$ cat src/rtl/cordic_pkg.sv
// cordic_pkg: shared select indices, Q7.8 limits, FSM states and saturating negate for the result unit
package cordic_pkg;
  localparam int FRAC = 8;
  localparam int SEL_SIN = 0;
  localparam int SEL_COS = 1;
  localparam int SEL_TAN = 2;
  localparam int SEL_ATAN = 3;
  localparam logic [15:0] Q_MAX = 16'h7FFF;
  localparam logic [15:0] Q_MIN_SAT = 16'h8001;
  typedef enum logic [1:0] {S_IDLE, S_DIV, S_FMT, S_HOLD} state_t;
  function automatic logic [15:0] sat_neg(input logic [15:0] v);
    return (v == 16'h8000) ? Q_MAX : 16'(-v);
  endfunction
endpackage

$ cat src/rtl/cordic_result_unit_if.sv
// cordic_result_unit_if: core capture inputs plus result valid/ready handshake; master drives core_valid/x_in/y_in/angle_in/infor/select/out_ready, slave drives out_valid/out_data/err/busy/overrun
interface cordic_result_unit_if #(parameter int W = 16);
  logic core_valid;
  logic [W-1:0] x_in;
  logic [W-1:0] y_in;
  logic [W-1:0] angle_in;
  logic [1:0] infor;
  logic [3:0] select;
  logic out_ready;
  logic out_valid;
  logic [W-1:0] out_data;
  logic err;
  logic busy;
  logic overrun;
  modport master(output core_valid, x_in, y_in, angle_in, infor, select, out_ready, input out_valid, out_data, err, busy, overrun);
  modport slave(input core_valid, x_in, y_in, angle_in, infor, select, out_ready, output out_valid, out_data, err, busy, overrun);
endinterface

$ cat src/rtl/cordic_seq_div.sv
// cordic_seq_div: 16-cycle unsigned restoring divider, one quotient bit per cycle MSB first; ports clk, rst, start, dividend[23:0], divisor[15:0], done, quotient[15:0]
module cordic_seq_div (
  input  logic        clk,
  input  logic        rst,
  input  logic        start,
  input  logic [23:0] dividend,
  input  logic [15:0] divisor,
  output logic        done,
  output logic [15:0] quotient
);
  logic [4:0] cnt;
  logic [15:0] rem;
  logic [15:0] dq;
  logic [16:0] t;
  logic ge;
  always_comb begin
    t = {rem, dq[15]};
    ge = t >= {1'b0, divisor};
  end
  always_ff @(posedge clk) begin
    if (rst) begin
      cnt <= '0;
      rem <= '0;
      dq <= '0;
    end else if (start) begin
      cnt <= 5'd16;
      rem <= {8'b0, dividend[23:16]};
      dq <= dividend[15:0];
    end else if (cnt != 0) begin
      cnt <= cnt - 5'd1;
      rem <= ge ? 16'(t - {1'b0, divisor}) : t[15:0];
      dq <= {dq[14:0], ge};
    end
  end
  assign done = cnt == 5'd1;
  assign quotient = dq;
endmodule

$ cat src/rtl/cordic_result_unit.sv
// cordic_result_unit: quadrant-corrects core vectors and returns sin/cos/tan/atan in Q7.8 behind valid/ready; ports clk, rst, bus (cordic_result_unit_if.slave)
module cordic_result_unit import cordic_pkg::*; #(
  parameter int W = 16,
  parameter int FRAC = 8
) (
  input logic clk,
  input logic rst,
  cordic_result_unit_if.slave bus
);
  state_t state;
  logic [W-1:0] xc, yc, ax, ay, sel_data, q, data_p;
  logic onehot, is_tan, tan_neg, tan_sat, accept, capture, div_done, err_p, tan_r, neg_r;
  always_comb begin
    xc = bus.infor[0] ? sat_neg(bus.x_in) : bus.x_in;
    yc = bus.infor[1] ? sat_neg(bus.y_in) : bus.y_in;
    ax = xc[W-1] ? W'(-xc) : xc;
    ay = yc[W-1] ? W'(-yc) : yc;
    onehot = (bus.select != 4'd0) && ((bus.select & (bus.select - 4'd1)) == 4'd0);
    is_tan = onehot && bus.select[SEL_TAN];
    tan_neg = xc[W-1] ^ yc[W-1];
    tan_sat = (xc == '0) || ({{FRAC{1'b0}}, ay} >= {1'b0, ax, {(FRAC-1){1'b0}}});
    sel_data = !onehot ? '0 : bus.select[SEL_SIN] ? yc : bus.select[SEL_COS] ? xc :
               bus.select[SEL_ATAN] ? bus.angle_in : (tan_neg ? Q_MIN_SAT : Q_MAX);
    accept = (state == S_HOLD) && bus.out_valid && bus.out_ready;
    capture = bus.core_valid && ((state == S_IDLE) || accept);
  end
  cordic_seq_div u_div (
    .clk(clk),
    .rst(rst),
    .start(capture && is_tan),
    .dividend({ay, {FRAC{1'b0}}}),
    .divisor(ax),
    .done(div_done),
    .quotient(q)
  );
  always_ff @(posedge clk) begin
    if (rst) begin
      state <= S_IDLE;
      bus.out_valid <= 1'b0;
      bus.out_data <= '0;
      bus.err <= 1'b0;
      bus.overrun <= 1'b0;
      data_p <= '0;
      err_p <= 1'b0;
      tan_r <= 1'b0;
      neg_r <= 1'b0;
    end else begin
      if (bus.core_valid && !capture) bus.overrun <= 1'b1;
      if (accept) bus.out_valid <= 1'b0;
      if (capture) begin
        data_p <= sel_data;
        err_p <= !onehot || (is_tan && tan_sat);
        tan_r <= is_tan;
        neg_r <= tan_neg;
        state <= is_tan ? S_DIV : S_FMT;
      end else if (state == S_DIV && div_done) begin
        state <= S_FMT;
      end else if (state == S_FMT) begin
        bus.out_data <= (tan_r && !err_p) ? (neg_r ? W'(-q) : q) : data_p;
        bus.err <= err_p;
        bus.out_valid <= 1'b1;
        state <= S_HOLD;
      end else if (accept) begin
        state <= S_IDLE;
      end
    end
  end
  assign bus.busy = state != S_IDLE;
endmodule

$ cat src/flat_wrapper.sv
// flat-port wrapper written by rule: the top's interface ports become plain ports
module cordic_result_unit_flat import cordic_pkg::*;
#(
  parameter int W = 16,
  parameter int FRAC = 8
)
  (clk, rst, bus_core_valid, bus_x_in, bus_y_in, bus_angle_in, bus_infor, bus_select, bus_out_ready, bus_out_valid, bus_out_data, bus_err, bus_busy, bus_overrun);
  cordic_result_unit_if #(.W(W)) bus_i ();
  input logic clk;
  input logic rst;
  input wire logic [$bits(bus_i.core_valid)-1:0] bus_core_valid;
  input wire logic [$bits(bus_i.x_in)-1:0] bus_x_in;
  input wire logic [$bits(bus_i.y_in)-1:0] bus_y_in;
  input wire logic [$bits(bus_i.angle_in)-1:0] bus_angle_in;
  input wire logic [$bits(bus_i.infor)-1:0] bus_infor;
  input wire logic [$bits(bus_i.select)-1:0] bus_select;
  input wire logic [$bits(bus_i.out_ready)-1:0] bus_out_ready;
  output wire logic [$bits(bus_i.out_valid)-1:0] bus_out_valid;
  output wire logic [$bits(bus_i.out_data)-1:0] bus_out_data;
  output wire logic [$bits(bus_i.err)-1:0] bus_err;
  output wire logic [$bits(bus_i.busy)-1:0] bus_busy;
  output wire logic [$bits(bus_i.overrun)-1:0] bus_overrun;
  assign bus_i.core_valid = bus_core_valid;
  assign bus_i.x_in = bus_x_in;
  assign bus_i.y_in = bus_y_in;
  assign bus_i.angle_in = bus_angle_in;
  assign bus_i.infor = bus_infor;
  assign bus_i.select = bus_select;
  assign bus_i.out_ready = bus_out_ready;
  assign bus_out_valid = bus_i.out_valid;
  assign bus_out_data = bus_i.out_data;
  assign bus_err = bus_i.err;
  assign bus_busy = bus_i.busy;
  assign bus_overrun = bus_i.overrun;
  cordic_result_unit #(.W(W), .FRAC(FRAC)) u_core (.clk(clk), .rst(rst), .bus(bus_i));
endmodule
$ cat config.mk
export PLATFORM = ihp-sg13g2
export DESIGN_NAME = cordic_result_unit_flat
export DESIGN_NICKNAME = d
export VERILOG_FILES = /design/src/rtl/cordic_pkg.sv /design/src/rtl/cordic_result_unit_if.sv /design/src/rtl/cordic_seq_div.sv /design/src/rtl/cordic_result_unit.sv /design/src/flat_wrapper.sv
export SDC_FILE = /design/constraint.sdc
export NUM_CORES = 1
export LEC_CHECK = 0
export BUFFER_PORTS_ARGS = -buffer_cell sg13g2_buf_2
export CAP_MARGIN = 0
export CORE_UTILIZATION = 35
export DETAILED_ROUTE_END_ITERATION = 12
export RECOVER_POWER = 50
export SLEW_MARGIN = 25
export SYNTH_ARGS = -nofsm -noshare
export SYNTH_HDL_FRONTEND = slang
export SYNTH_SLANG_ARGS = --single-unit
$ cat constraint.sdc
create_clock -name clk -period 6.31 [get_ports clk]
set_input_delay 0.9465 -clock clk [delete_from_list [all_inputs] [get_ports clk]]
set_output_delay 0.9465 -clock clk [all_outputs]
set_load 0.01 [all_outputs]
== Word level (Yosys, flattened, before mapping) ==
Cells that the tools add are included.
W data, S select, Z words.

* Output and inout bits: 20
* Register bits after elaboration: 77
* Logic and storage cells: 90
* Input port bits: 58

* Equal/unequal tests: 6
* Add/subtract/negate cells: 8
* $lt $le $gt $ge: 2
* Bitwise gates (word level): 4
* Reductions and logical operators: 26
* Muxes and demuxes: 29

{| class="wikitable"
|+ Operators with widths
! kind !! count
|-
| $mux W16 || 16
|-
| $neg A16 Y16 || 5
|-
| $eq A16 B16 Y1 const B || 2
|-
| $ge A16 B23 Y1 || 1
|-
| $ge A17 B16 Y1 || 1
|-
| $logic_not A16 Y1 || 1
|-
| $mux W8 || 2
|-
| $sub A16 B16 Y16 || 1
|-
| $logic_and A1 B1 Y1 || 10
|-
| $mux W2 || 5
|-
| $mux W5 || 2
|-
| $reduce_bool A4 Y1 || 2
|-
| $eq A5 B1 Y1 const B || 1
|-
| $reduce_bool A5 Y1 || 1
|-
| $sub A5 B1 Y5 const B || 1
|-
| $and A4 B4 Y4 || 1
|-
| $eq A2 B2 Y1 const B || 2
|-
| $logic_not A4 Y1 || 1
|-
| $mux W1 || 4
|-
| $reduce_bool A2 Y1 || 2
|-
| $sub A4 B1 Y4 const B || 1
|-
| $logic_not A1 Y1 || 3
|-
| $logic_or A1 B1 Y1 || 3
|-
| $reduce_and A3 Y1 || 1
|-
| other kinds (5) || 6
|}

== Logic depth before layout (Yosys ltp) ==
Gate-level depths: netlist of the first run.

* Depth in word-level cells: 9
* Mapped depth: 19

== By module ==
A second synthesis of the first run with hierarchy kept.

* Cells, all modules: 1043
* Area, all modules: 13109.4 µm²

{| class="wikitable"
|+ Modules (own cells, without submodules)
! module !! area each (µm²) !! instances !! cells each
|-
| cordic_result_unit || 7933.4 || 1 || 648
|-
| cordic_seq_div || 5176.0 || 1 || 395
|}

== Least setup slack after synthesis of the first run ==
No wires, ideal clock.

* Kind: input to register
* Start: input bus_x_in[2]
* End: register u_core.u_div.rem[12]
* Required time: 6188 ps
* Slack: 3171 ps
* Path buffers: 3
* Stages: 16
* Data arrival time: 3017 ps
* Cells stage by stage: buf_2 > or3_1 > buf_4 > nor3_2 > a21oi_1 > a221oi_1 > nor2_2 > or3_2 > a21oi_2 > a221oi_1 > or3_1 > a21oi_2 > a21oi_2 > buf_8 > o21ai_1 > and4_1

* Longest elaborated chain between the ends: 7
* Elaborated cells between the ends (all ways): 9
* Those cells by class: add/sub (3); order compare (1); eq/ne (1); mux (4)

{| class="wikitable"
|+ Ends and longest elaborated chain
! what !! RTL line !! source
|-
| from (decl) || flat_wrapper.sv:12 || <nowiki>input wire logic [$bits(bus_i.x_in)-1:0] bus_x_in;</nowiki>
|-
| $neg A16 Y16 or $eq A16 B16 Y1 (tied branches) || cordic_pkg.sv:12 || <nowiki>return (v == 16'h8000) ? Q_MAX : 16'(-v);</nowiki>
|-
| $mux W16 || cordic_pkg.sv:12 ||
|-
| $mux W16 (*) || cordic_result_unit.sv:14 || <nowiki>xc = bus.infor[0] ? sat_neg(bus.x_in) : bus.x_in;</nowiki>
|-
| $neg A16 Y16 || cordic_result_unit.sv:16 || <nowiki>ax = xc[W-1] ? W'(-xc) : xc;</nowiki>
|-
| $mux W16 (*) || cordic_result_unit.sv:16 ||
|-
| $sub A16 B16 Y16 or $ge A17 B16 Y1 (tied branches) || cordic_seq_div.sv:31, cordic_seq_div.sv:18 ||
|-
| $mux W16 (*) || cordic_seq_div.sv:31 || <nowiki>rem <= ge ? 16'(t - {1'b0, divisor}) : t[15:0];</nowiki>
|-
| to (signal assigned) || cordic_seq_div.sv:27 || <nowiki>rem <= {8'b0, dividend[23:16]};</nowiki>
|-
| to (signal assigned) || cordic_seq_div.sv:31 ||
|-
| to (decl) || cordic_seq_div.sv:12 || <nowiki>logic [15:0] rem;</nowiki>
|}

Mark *: on every way between the ends. The rest lies on a longest branch, timed or not.
A chain may end at the register's enable or synchronous reset.

== Final worst setup path of the first run ==
* Start: input bus_x_in[14]
* End: register u_core.u_div.rem[3]

* Longest elaborated chain between the ends: 9
* Elaborated cells between the ends (all ways): 11
* Those cells by class: add/sub (3); order compare (1); eq/ne (1); mux (6)

{| class="wikitable"
|+ Ends and longest elaborated chain
! what !! RTL line !! source
|-
| $neg A16 Y16 or $eq A16 B16 Y1 (tied branches) || cordic_pkg.sv:12 ||
|-
| $mux W16 || cordic_pkg.sv:12 ||
|-
| $mux W16 (*) || cordic_result_unit.sv:14 ||
|-
| $neg A16 Y16 || cordic_result_unit.sv:16 ||
|-
| $mux W16 (*) || cordic_result_unit.sv:16 ||
|-
| $ge A17 B16 Y1 or $sub A16 B16 Y16 (tied branches) || cordic_seq_div.sv:18, cordic_seq_div.sv:31 ||
|-
| $mux W16 (*) || cordic_seq_div.sv:31 ||
|-
| $mux W8 (*) || cordic_seq_div.sv:29 || <nowiki>end else if (cnt != 0) begin</nowiki>
|-
| $mux W8 (*) || cordic_seq_div.sv:25 || <nowiki>end else if (start) begin</nowiki>
|}

Mark *: on every way between the ends. The rest lies on a longest branch, timed or not. The select of a mux whose other input is x is not followed.

==> results.sh, run 1 <==
export IMPL_initial_core_util_pct=35.3
export IMPL_cts_sinks=77
export IMPL_synthToLayoutAreaGrowth_pct=9.48
export IMPL_synth_top_cells_by_area="dfrbpq_1, o21ai_1, nand2_1, nor2_1, a21oi_1"
export IMPL_post_route_period_util_pct=57.2
export IMPL_timing_worst_setup_path_type="input port to register"
export IMPL_postSynthRegisterBits=77
export IMPL_finalNonFillerCells=1179
export IMPL_sequential_cell_area_sq_mm=0.00377
export IMPL_postCtsResizedCells=0
export IMPL_clock_root_buffer="buf_8"
export IMPL_largest_net_degree_at_the_start_of_global_routing=17
export IMPL_finalSetupViolCount=0
export IMPL_total_die_area_sq_mm=0.0526
export IMPL_worst_skew_pair_late_latency_ns=0.29
export IMPL_drt_metal2_wl_microns=14800
export IMPL_fin_worst_skew_ns=0.00481
export IMPL_power_per_cell_area_mw_per_mm2=127
export IMPL_final_setup_tns_ns=0
export IMPL_worst_path_required_ns=6.48
export IMPL_top_signal_layer_used="Metal5"
export IMPL_num_antenna_cells=0
export IMPL_slowest_delay_ns=0.37
export IMPL_post_synth_top_area_cell="dfrbpq_1"
export IMPL_taps=0
export IMPL_antenna_found_initial=0
export IMPL_metal3_wirelength_microns=13900
export IMPL_synthDominantCellAreaShare_pct=28.6
export IMPL_grt_remaining_overflow=0
export IMPL_numCtsBuffers=17
export IMPL_core_area_sq_mm=0.0374
export IMPL_first_pass_grt_wire_length_microns=47200
export IMPL_yosysUniqueCellTypes=41
export IMPL_avgViaCountPerCell=6.25
export IMPL_cts_tree="done"
export IMPL_final_net_count=1236
export IMPL_drv_fanout=1
export IMPL_syn_area_per_cell_sq_um=12.6
export IMPL_synthesis_area_sq_mm=0.0132
export IMPL_drv_cap=0
export IMPL_dpl_cell_area_sq_mm=0.0137
export IMPL_num_fill_cells=2503
export IMPL_number_of_violations_reported_at_the_end_of_detailed_routing_iteration_0=448
export IMPL_timing_hold_violations_final=0
export IMPL_worstPathCellList="buf_2 > buf_1 > nor4_2 > nand2_1 > o21ai_1 > a21oi_2 > o21ai_1 > a21o_2 > a21oi_2 > a221oi_1 > or3_1 > nand3_1 > a21oi_2 > buf_1 > buf_1 > or4_1 > nand3_1"
export IMPL_metal4WireLength_microns=959
export IMPL_worst_slack_ns=2.70
export IMPL_drc_errors=0
export IMPL_path_clk_slew_ns=0.03
export IMPL_max_slew_margin_rel_pct=79.4
export IMPL_startpoint_type="input port"
export IMPL_ant_nets=0
export IMPL_placed_cells=1159
export IMPL_finalWirelength_microns=29700
export IMPL_yosys_warnings=1
export IMPL_first_global_vias=7393
export IMPL_proportion_of_synthesized_chip_area_in_sequential_cells_pct=28.6
export IMPL_place_detailed_hpwl_microns=24500
export IMPL_die_h_microns=229
export IMPL_timing_critical_path_arrival_ns=3.78
export IMPL_cts_htree_levels=4
export IMPL_path_max_fanout=8
export IMPL_hold_class="register to register"
export IMPL_vias=7372
export IMPL_die_width_microns=229
export IMPL_ios=78
export IMPL_worst_slew_pin_slew_ns=0.516
export IMPL_global_route_usage_total_pct=7.62
export IMPL_synth_cells=1047
export IMPL_firstDrtPassIters=5
export IMPL_critical_path_sink_type="register"
export IMPL_drv_slew=0
export IMPL_avgRoutedWirePerCell_microns=25.2
export IMPL_failed_checks="fanout limit"
export IMPL_fin_area_sq_mm=0.0145
export IMPL_layout_drive_gt1_share_pct=8.06
export IMPL_slowest_stage="o21ai_1"
export IMPL_vdd_ir_drop_max_uv=4700
export IMPL_io_buffers=77
export IMPL_layout_min_cycle_time_ns=3.61
export IMPL_post_cts_hold_buffer_count=0
export IMPL_multi_input_area_sq_mm=0.00804
export IMPL_pre_cts_ws_ns=2.47
export IMPL_static_leakage_power_nw=1480
export IMPL_std_cell_rows=51
export IMPL_fmax_ghz=0.277
export IMPL_final_common_cell="nand2_1"
export IMPL_post_cts_setup_buffers=0
export IMPL_status="complete, but fails checks"
export IMPL_grt_setup_unrepaired="false"
export IMPL_buffers_from_clock_root_to_sink_at_most=2
export IMPL_most_common_layout_cells="nand2_1, o21ai_1, nor2_1"
export IMPL_gpl_final_weighted_congestion=0.512
-- metrics by stage --
step	util, %	total power [W]	hold WS (ns)
after global routing	38.7	0.00194	0.314
after floorplan	-	0.00118	0.273
final	38.7	0.00184	0.292
after CTS	38.8	0.00185	0.295
after detailed placement	36.8	0.00130	0.287
after global placement	36.8	0.00129	0.279
-- power breakdown --
group	internal (W)	switching, W
clock	0.000380	0.000159
sequential	0.000757	0.0000485
combinational	0.000182	0.000309
total	0.00132	0.000516
-- critical path: cells and delay by family --
family          cells  cell delay [ns]
compound gates      7             1.38
buf+inv             4             0.56
simple gates        6             0.90
-- synthesized netlist by cell type --
library cell / n
nor4_2: 5
nand2b_1: 34
nand2_1: 130
mux2_1: 5
a22oi_1: 18
a21oi_1: 83
nand2_2: 2
buf_4: 4
or3_2: 1
a221oi_1: 32
and3_2: 1
xor2_1: 34
and4_1: 2
or3_1: 9
nor2_2: 4
nor3_2: 2
a21oi_2: 4
buf_8: 14
nor4_1: 8
buf_2: 6
nor2_1: 115
and2_1: 7
or2_2: 3
o21ai_1: 124
and3_1: 9
buf_1: 79
xnor2_1: 27
buf_16: 4
or2_1: 24
a21o_2: 2
inv_2: 1
a21o_1: 16
nor2b_1: 11
nand3_1: 53
tiehi: 1
nand3b_1: 7
dfrbpq_1: 77
nor3_1: 31
or4_1: 13
inv_1: 34
nand4_1: 11
-- layer usage --
layer   up-vias  global-route usage (%)
Metal3      179                    12.9
Metal4        2                  0.0415
Metal2     3353                    18.0
Metal1     3838                       -
Metal5        -                       0
-- cell type report --
class	instances	share of cell area (%)
tie	77	3.86
clock buffer	17	5.18
clock inverter	3	0.113
multi-input combinational	827	55.6
sequential	77	26.1
timing repair buffer	143	7.85
inverter	35	1.33
-- kinds of logic after synthesis --
group                     count (synthesis)  share of synthesized area (%)
AOI/OAI and AO/OA                       279                           21.4
xor gates and xnor gates                 61                           6.70
buffers and inverters                   142                           10.5
DFF                                      77                           28.6
muxes                                     5                          0.687
other                                     1                         0.0549
and+or+nand+nor                         482                           32.1
-- flip-flops by register name, indices dropped and copies added (netlist names) --
signal                 cells
u_core.bus.overrun         1
u_core.bus.out_valid       1
u_core.neg_r               1
u_core.data_p             16
u_core.bus.out_data       16
u_core.u_div.cnt           5
u_core.u_div.rem          16
u_core.state               2
u_core.err_p               1
u_core.tan_r               1
u_core.bus.err             1
u_core.u_div.quotient     16
-- worst paths after layout --
path,slack [ns],end,start,depth (start not counted)
max,2.70,u_core.u_div.rem[3],bus_x_in[14],17
min,0.29,u_core.bus.overrun,u_core.bus.overrun,2
max reg2reg,4.07,u_core.u_div.rem[3],u_core.u_div.rem[3],13
min reg2reg,0.29,u_core.bus.overrun,u_core.bus.overrun,2
Note: power is estimated with default switching activity, not from simulation.
==> run 2: changes to the inputs <==
ABC_AREA = 1   (was unset)
clock period = 3.7 ns   (was 6.31 ns; I/O delays follow)
==> run 2 against run 1 <==
Net effect:
- the run still ends with fanout limit unresolved
- sequential share of layout area rose by 1.6 points
- clock skew up 0.0015 ns
- utilization rose by 3.6 points
- clock power is 71% higher
- largest cell class unchanged
==> results.sh, run 2 <==
export IMPL_status="complete, but fails checks"
export IMPL_failed_checks="fanout limit"
export IMPL_finalWirelength_microns=25700
export IMPL_cts_htree_levels=4
export IMPL_syn_area_per_cell_sq_um=11.7
export IMPL_std_cell_rows=47
export IMPL_firstDrtPassIters=5
export IMPL_yosysUniqueCellTypes=31
export IMPL_synthFlopType="dfrbpq_1"
export IMPL_timing_worst_setup_path_type="input port to register"
export IMPL_die_h_microns=216
export IMPL_timing_critical_path_arrival_ns=3.58
export IMPL_avgViaCountPerCell=5.66
export IMPL_whs_ns=0.292
export IMPL_final_util_pct=42.3
export IMPL_drv_fanout=1
export IMPL_critical_path_sink_type="register"
export IMPL_total_power_w=0.00345
export IMPL_path_max_fanout=6
export IMPL_postSynthRegisterBits=77
export IMPL_path_clk_slew_ns=0.03
export IMPL_avgRoutedWirePerCell_microns=21.8
export IMPL_grt_remaining_overflow=0
export IMPL_final_setup_tns_ns=0
export IMPL_fin_area_sq_mm=0.0136
export IMPL_worst_skew_pair_late_latency_ns=0.30
export IMPL_cts_sinks=77
export IMPL_antenna_found_initial=0
export IMPL_proportion_of_synthesized_chip_area_in_sequential_cells_pct=32.8
export IMPL_vias=6669
export IMPL_synth_cells=979
export IMPL_cts_tree="done"
export IMPL_initial_core_util_pct=35.8
export IMPL_drv_slew=0
export IMPL_layout_drive_gt1_share_pct=10.2
export IMPL_power_per_cell_area_mw_per_mm2=253
export IMPL_io_buffers=77
export IMPL_first_pass_grt_wire_length_microns=42100
export IMPL_num_fill_cells=2116
export IMPL_dpl_cell_area_sq_mm=0.0128
export IMPL_clock_root_buffer="buf_8"
export IMPL_post_synth_top_area_cell="dfrbpq_1"
export IMPL_crit_path_frequent_cell="inv_2"
export IMPL_taps=0
export IMPL_drc_errors=0
export IMPL_place_detailed_hpwl_microns=21500
export IMPL_worst_path_required_ns=3.85
export IMPL_num_antenna_cells=0
export IMPL_fin_worst_skew_ns=0.00633
export IMPL_max_slew_margin_rel_pct=87.7
export IMPL_synthesis_area_sq_mm=0.0115
export IMPL_synthToLayoutAreaGrowth_pct=18.3
export IMPL_die_width_microns=216
export IMPL_numCtsBuffers=17
export IMPL_gpl_final_weighted_congestion=0.531
export IMPL_slowest_stage="o21ai_1"
export IMPL_synthDominantCellAreaShare_pct=32.8
export IMPL_total_die_area_sq_mm=0.0468
export IMPL_vdd_ir_drop_max_uv=10400
export IMPL_hold_class="register to register"
export IMPL_finalSetupViolCount=0
export IMPL_drv_cap=0
export IMPL_final_net_count=1236
export IMPL_layout_min_cycle_time_ns=3.43
export IMPL_buffers_from_clock_root_to_sink_at_most=2
export IMPL_timing_hold_violations_final=0
export IMPL_synth_top_cells_by_area="dfrbpq_1, nand2_1, a21oi_1, nor2_1, o21ai_1"
export IMPL_startpoint_type="input port"
export IMPL_post_route_period_util_pct=92.7
export IMPL_first_global_vias=6845
export IMPL_largest_net_degree_at_the_start_of_global_routing=17
export IMPL_core_area_sq_mm=0.0321
export IMPL_worst_slew_pin_slew_ns=0.307
export IMPL_synth_commonest_cells="nand2_1, a21oi_1, nor2_1"
export IMPL_post_cts_hold_buffer_count=0
export IMPL_final_common_cell="nand2_1"
export IMPL_global_route_usage_total_pct=7.54
export IMPL_number_of_violations_reported_at_the_end_of_detailed_routing_iteration_0=404
export IMPL_slowest_delay_ns=0.19
export IMPL_fmax_ghz=0.292
export IMPL_post_synth_top_count_cell="nand2_1"
export IMPL_ant_nets=0
export IMPL_ios=78
export IMPL_static_leakage_power_nw=1200
export IMPL_yosys_warnings=1
export IMPL_most_common_layout_cells="nand2_1, a21oi_1, nor2_1"
export IMPL_grt_setup_unrepaired="true"
-- run 2: power breakdown --
part | switching (W) | internal, W
Combinational | 0.000708 | 0.000405
Sequential | 0.0000731 | 0.00134
Clock | 0.000273 | 0.000648
Total | 0.00105 | 0.00239
-- run 2: per-layer routing --
layer,vias up,global-route usage (%),wire length (microns)
Metal4,2,0,839
Metal2,2954,17.7,12600
Metal3,142,13.0,12300
Metal1,3571,-,-
Metal5,-,0,32
-- run 2: cells by family (layout without fill, tap and decap cells) --
kind of cell | Yosys count | after routing | synth area share [%]
DFF | 77 | 77 | 32.8
AOI/OAI and AO/OA | 244 | 244 | 20.0
and+or+nand+nor | 448 | 448 | 31.2
other | 1 | 77 | 0.0631
xor gates and xnor gates | 50 | 50 | 6.31
buffers and inverters | 159 | 283 | 9.56
-- run 2: final timing paths --
path | start | end | slack, ns | cells after the start
worst min register to register | u_core.bus.overrun | u_core.bus.overrun | 0.29 | 2
worst max-delay path | bus_y_in[0] | u_core.err_p | 0.27 | 37
worst min-delay path | u_core.bus.overrun | u_core.bus.overrun | 0.29 | 2
worst max register to register | u_core.u_div.quotient[0] | u_core.bus.out_data[15] | 1.31 | 18
-- run 2: final cells by class --
| class | count | area [sq um] | share of cell area (%) |
|---|---|---|---|
| clock buffers | 17 | 749 | 5.51 |
| tie cells | 77 | 559 | 4.11 |
| clock inverters | 3 | 16.3 | 0.120 |
| multi-input cells | 742 | 6620 | 48.7 |
| inverters | 109 | 635 | 4.67 |
| repair buffers | 154 | 1250 | 9.20 |
| flip-flops and latches | 77 | 3770 | 27.7 |
-- run 2: through the flow --
stage | cells | setup slack [ns]
2_1_floorplan | 1055 | 0.503
6_report | 1179 | 0.271
3_5_place_dp | 1152 | -0.145
3_3_place_gp | 1152 | -0.0786
5_1_grt | 1179 | -0.0559
4_1_cts | 1172 | 0.155
-- run 2: what timing repair did --
action	in CTS	in global routing
setup buffers	0	7
resized for setup	0	3
endpoints found under the setup margin	0	9
-- run 2: critical path: cells and delay by family --
kind	cells	cell delay, ns
and+or+nand+nor	17	1.51
AOI/OAI and AO/OA	7	0.75
buffers and inverters	13	0.74
==> run 3: changes to the inputs <==
CORE_MARGIN = 24   (was unset)
PLACE_DENSITY = 0.49   (was unset)
==> run 3 against run 2 <==
Net effect:
- hold slack improved by 0.0013 ns
- clock-buffer cell count did not move
- maximum frequency grew 0.77%
- global-route usage decreased by 0.23 points
- clock skew is 0.00063 ns higher
- non-clock buffer count increased by 14
- the flow still finishes with violations (fanout limit)
==> results.sh, run 3 (synthesis gave the netlist of run 2 again) <==
export IMPL_avgRoutedWirePerCell_microns=23.7
export IMPL_startpoint_type="input port"
export IMPL_cell_internal_pwr_w=0.00241
export IMPL_synthToLayoutAreaGrowth_pct=19.3
export IMPL_cts_tree="done"
export IMPL_avgViaCountPerCell=5.45
export IMPL_critical_path_sink_type="register"
export IMPL_finalWirelength_microns=28200
export IMPL_ant_nets=0
export IMPL_total_die_area_sq_mm=0.0526
export IMPL_hold_class="register to register"
export IMPL_power_share_switching_pct=30.8
export IMPL_use_metal2_pct=17.7
export IMPL_metal4WireLength_microns=251
export IMPL_layout_min_cycle_time_ns=3.40
export IMPL_cts_htree_levels=4
export IMPL_number_of_violations_reported_at_the_end_of_detailed_routing_iteration_0=298
export IMPL_drt_metal2_wl_microns=15100
export IMPL_reg2reg_slack_ns=1.28
export IMPL_grt_remaining_overflow=0
export IMPL_worstReg2RegStart="u_core.u_div.quotient[0]"
export IMPL_drv_fanout=1
export IMPL_timing_critical_path_depth=38
export IMPL_finalSetupViolCount=0
export IMPL_timing_worst_setup_path_type="input port to register"
export IMPL_total_power_w=0.00349
export IMPL_num_antenna_cells=0
export IMPL_fin_worst_skew_ns=0.00696
export IMPL_slowest_delay_ns=0.17
export IMPL_final_common_cell="nand2_1"
export IMPL_dpl_cell_area_sq_mm=0.0129
export IMPL_whs_ns=0.294
export IMPL_gpl_final_weighted_congestion=0.513
export IMPL_final_net_count=1250
export IMPL_taps=0
export IMPL_timing_hold_violations_final=0
export IMPL_timing_critical_path_arrival_ns=3.55
export IMPL_buffers_from_clock_root_to_sink_at_most=2
export IMPL_critical_path_buffer_and_inverter_count=14
export IMPL_path_max_fanout=6
export IMPL_ios=78
export IMPL_gr_layer_usage_metal4_pct=0
export IMPL_first_pass_grt_wire_length_microns=44000
export IMPL_multi_input_area_sq_mm=0.00662
export IMPL_initial_core_util_pct=35.8
export IMPL_fin_area_sq_mm=0.0137
export IMPL_die_h_microns=229
export IMPL_final_util_pct=42.7
export IMPL_global_route_usage_total_pct=7.31
export IMPL_comb_power_share_pct=33.2
export IMPL_drv_slew=0
export IMPL_failed_checks="fanout limit"
export IMPL_slowest_stage="o21ai_1"
export IMPL_power_switching_w=0.00108
export IMPL_path_clk_slew_ns=0.03
export IMPL_die_width_microns=229
export IMPL_most_common_layout_cells="nand2_1, a21oi_1, buf_1"
export IMPL_post_cts_hold_buffer_count=0
export IMPL_max_slew_margin_rel_pct=86.8
export IMPL_power_per_cell_area_mw_per_mm2=254
export IMPL_groute_layer_metal3_usage_pct=12.2
export IMPL_crit_path_frequent_cell="inv_2"
export IMPL_cp_top_family="simple AND/OR/NAND/NOR gates"
export IMPL_clock_root_buffer="buf_8"
export IMPL_core_area_sq_mm=0.0321
export IMPL_cts_sinks=77
export IMPL_cp_startpoint="bus_y_in[0]"
export IMPL_reg2regPathDepth=18
export IMPL_drc_errors=0
export IMPL_worst_slew_pin_slew_ns=0.332
export IMPL_worst_skew_pair_late_latency_ns=0.29
export IMPL_crit_path_end="u_core.err_p"
export IMPL_layout_drive_gt1_share_pct=10.1
export IMPL_static_leakage_power_nw=1180
export IMPL_post_route_period_util_pct=92.0
export IMPL_power_sequential_fraction_pct=40.4
export IMPL_power_frac_clock_pct=26.4
export IMPL_metal3_wirelength_microns=12900
export IMPL_sequential_cell_area_sq_mm=0.00377
export IMPL_final_setup_tns_ns=0
export IMPL_antenna_found_initial=0
export IMPL_status="complete, but fails checks"
export IMPL_vias=6501
export IMPL_io_buffers=77
export IMPL_firstDrtPassIters=4
export IMPL_largest_net_degree_at_the_start_of_global_routing=17
export IMPL_place_detailed_hpwl_microns=23900
export IMPL_fmax_ghz=0.294
export IMPL_gr_max_usage_layer="Metal2"
export IMPL_num_fill_cells=2186
export IMPL_numCtsBuffers=17
export IMPL_vdd_ir_drop_max_uv=30000
export IMPL_worst_path_required_ns=3.85
export IMPL_first_global_vias=6868
export IMPL_drv_cap=0
export IMPL_std_cell_rows=47
export IMPL_worstReg2RegEnd="u_core.bus.out_data[15]"
[run 3: cell types whose count changed in the layout (fill, tap and decap cells not counted), sizes merged]
cell / before / now
buf: 171 / 185
[run 3: power by group through the flow]
stage | clock (W) | sequential [W] | combinational, W
4_1_cts | 0.000938 | 0.00142 | 0.00117
5_1_grt | 0.000970 | 0.00143 | 0.00132
3_3_place_gp | 0 | 0.00143 | 0.00116
6_report | 0.000920 | 0.00141 | 0.00116
2_1_floorplan | 0 | 0.00140 | 0.000848
3_5_place_dp | 0 | 0.00143 | 0.00116
[run 3: repair_timing]
action,CTS,global route
gates resized for setup,0,1
setup buffers,0,7
endpoints found under the setup margin,0,1
[run 3: through the flow]
step           worst slack [ns]  std cells
6_report                  0.297       1193
4_1_cts                   0.195       1186
2_1_floorplan             0.503       1055
5_1_grt                -0.00300       1193
3_5_place_dp             -0.110       1166
3_3_place_gp            -0.0818       1166
[run 3: area by class of cell]
class | count | share of cell area (%)
clock buffer | 17 | 5.46
clock inverter | 3 | 0.119
inverter | 109 | 4.63
multi-input combinational | 742 | 48.3
sequential | 77 | 27.5
tie | 77 | 4.07
timing repair buffer | 168 | 9.97
[run 3: worst reg2reg max path, stage by stage (launching register included)]
cell and delay, ns:
dfrbpq_1 0.23, nor3_1 0.16, a21oi_1 0.12, a21oi_1 0.13, o21ai_1 0.10, a21oi_1 0.15
o21ai_1 0.14, a21oi_1 0.15, o21ai_1 0.10, a21oi_1 0.14, inv_1 0.06, a21oi_1 0.12
o21ai_1 0.13, a21oi_1 0.15, o21ai_1 0.09, xnor2_1 0.10, a21oi_1 0.08, o21ai_1 0.07
a21oi_1 0.07
[run 3: layer usage]
metal / part of all wire (%) / up-vias
Metal1: - / 3597
Metal2: 53 / 2859
Metal3: 46 / 45
Metal4: 0.89 / 0
Metal5: 0 / -
[run 3: how the worst min path moves through the flow]
stage | start | to | slack [ns] | depth (start not counted)
3_3_place_gp | u_core.bus.overrun | u_core.bus.overrun | 0.29 | 2
6_report | u_core.bus.overrun | u_core.bus.overrun | 0.29 | 2
3_5_place_dp | u_core.bus.overrun | u_core.bus.overrun | 0.29 | 2
5_1_grt | u_core.bus.overrun | u_core.bus.overrun | 0.31 | 2
2_1_floorplan | u_core.u_div.cnt[0] | u_core.u_div.cnt[0] | 0.28 | 1
4_1_cts | u_core.bus.overrun | u_core.bus.overrun | 0.30 | 2
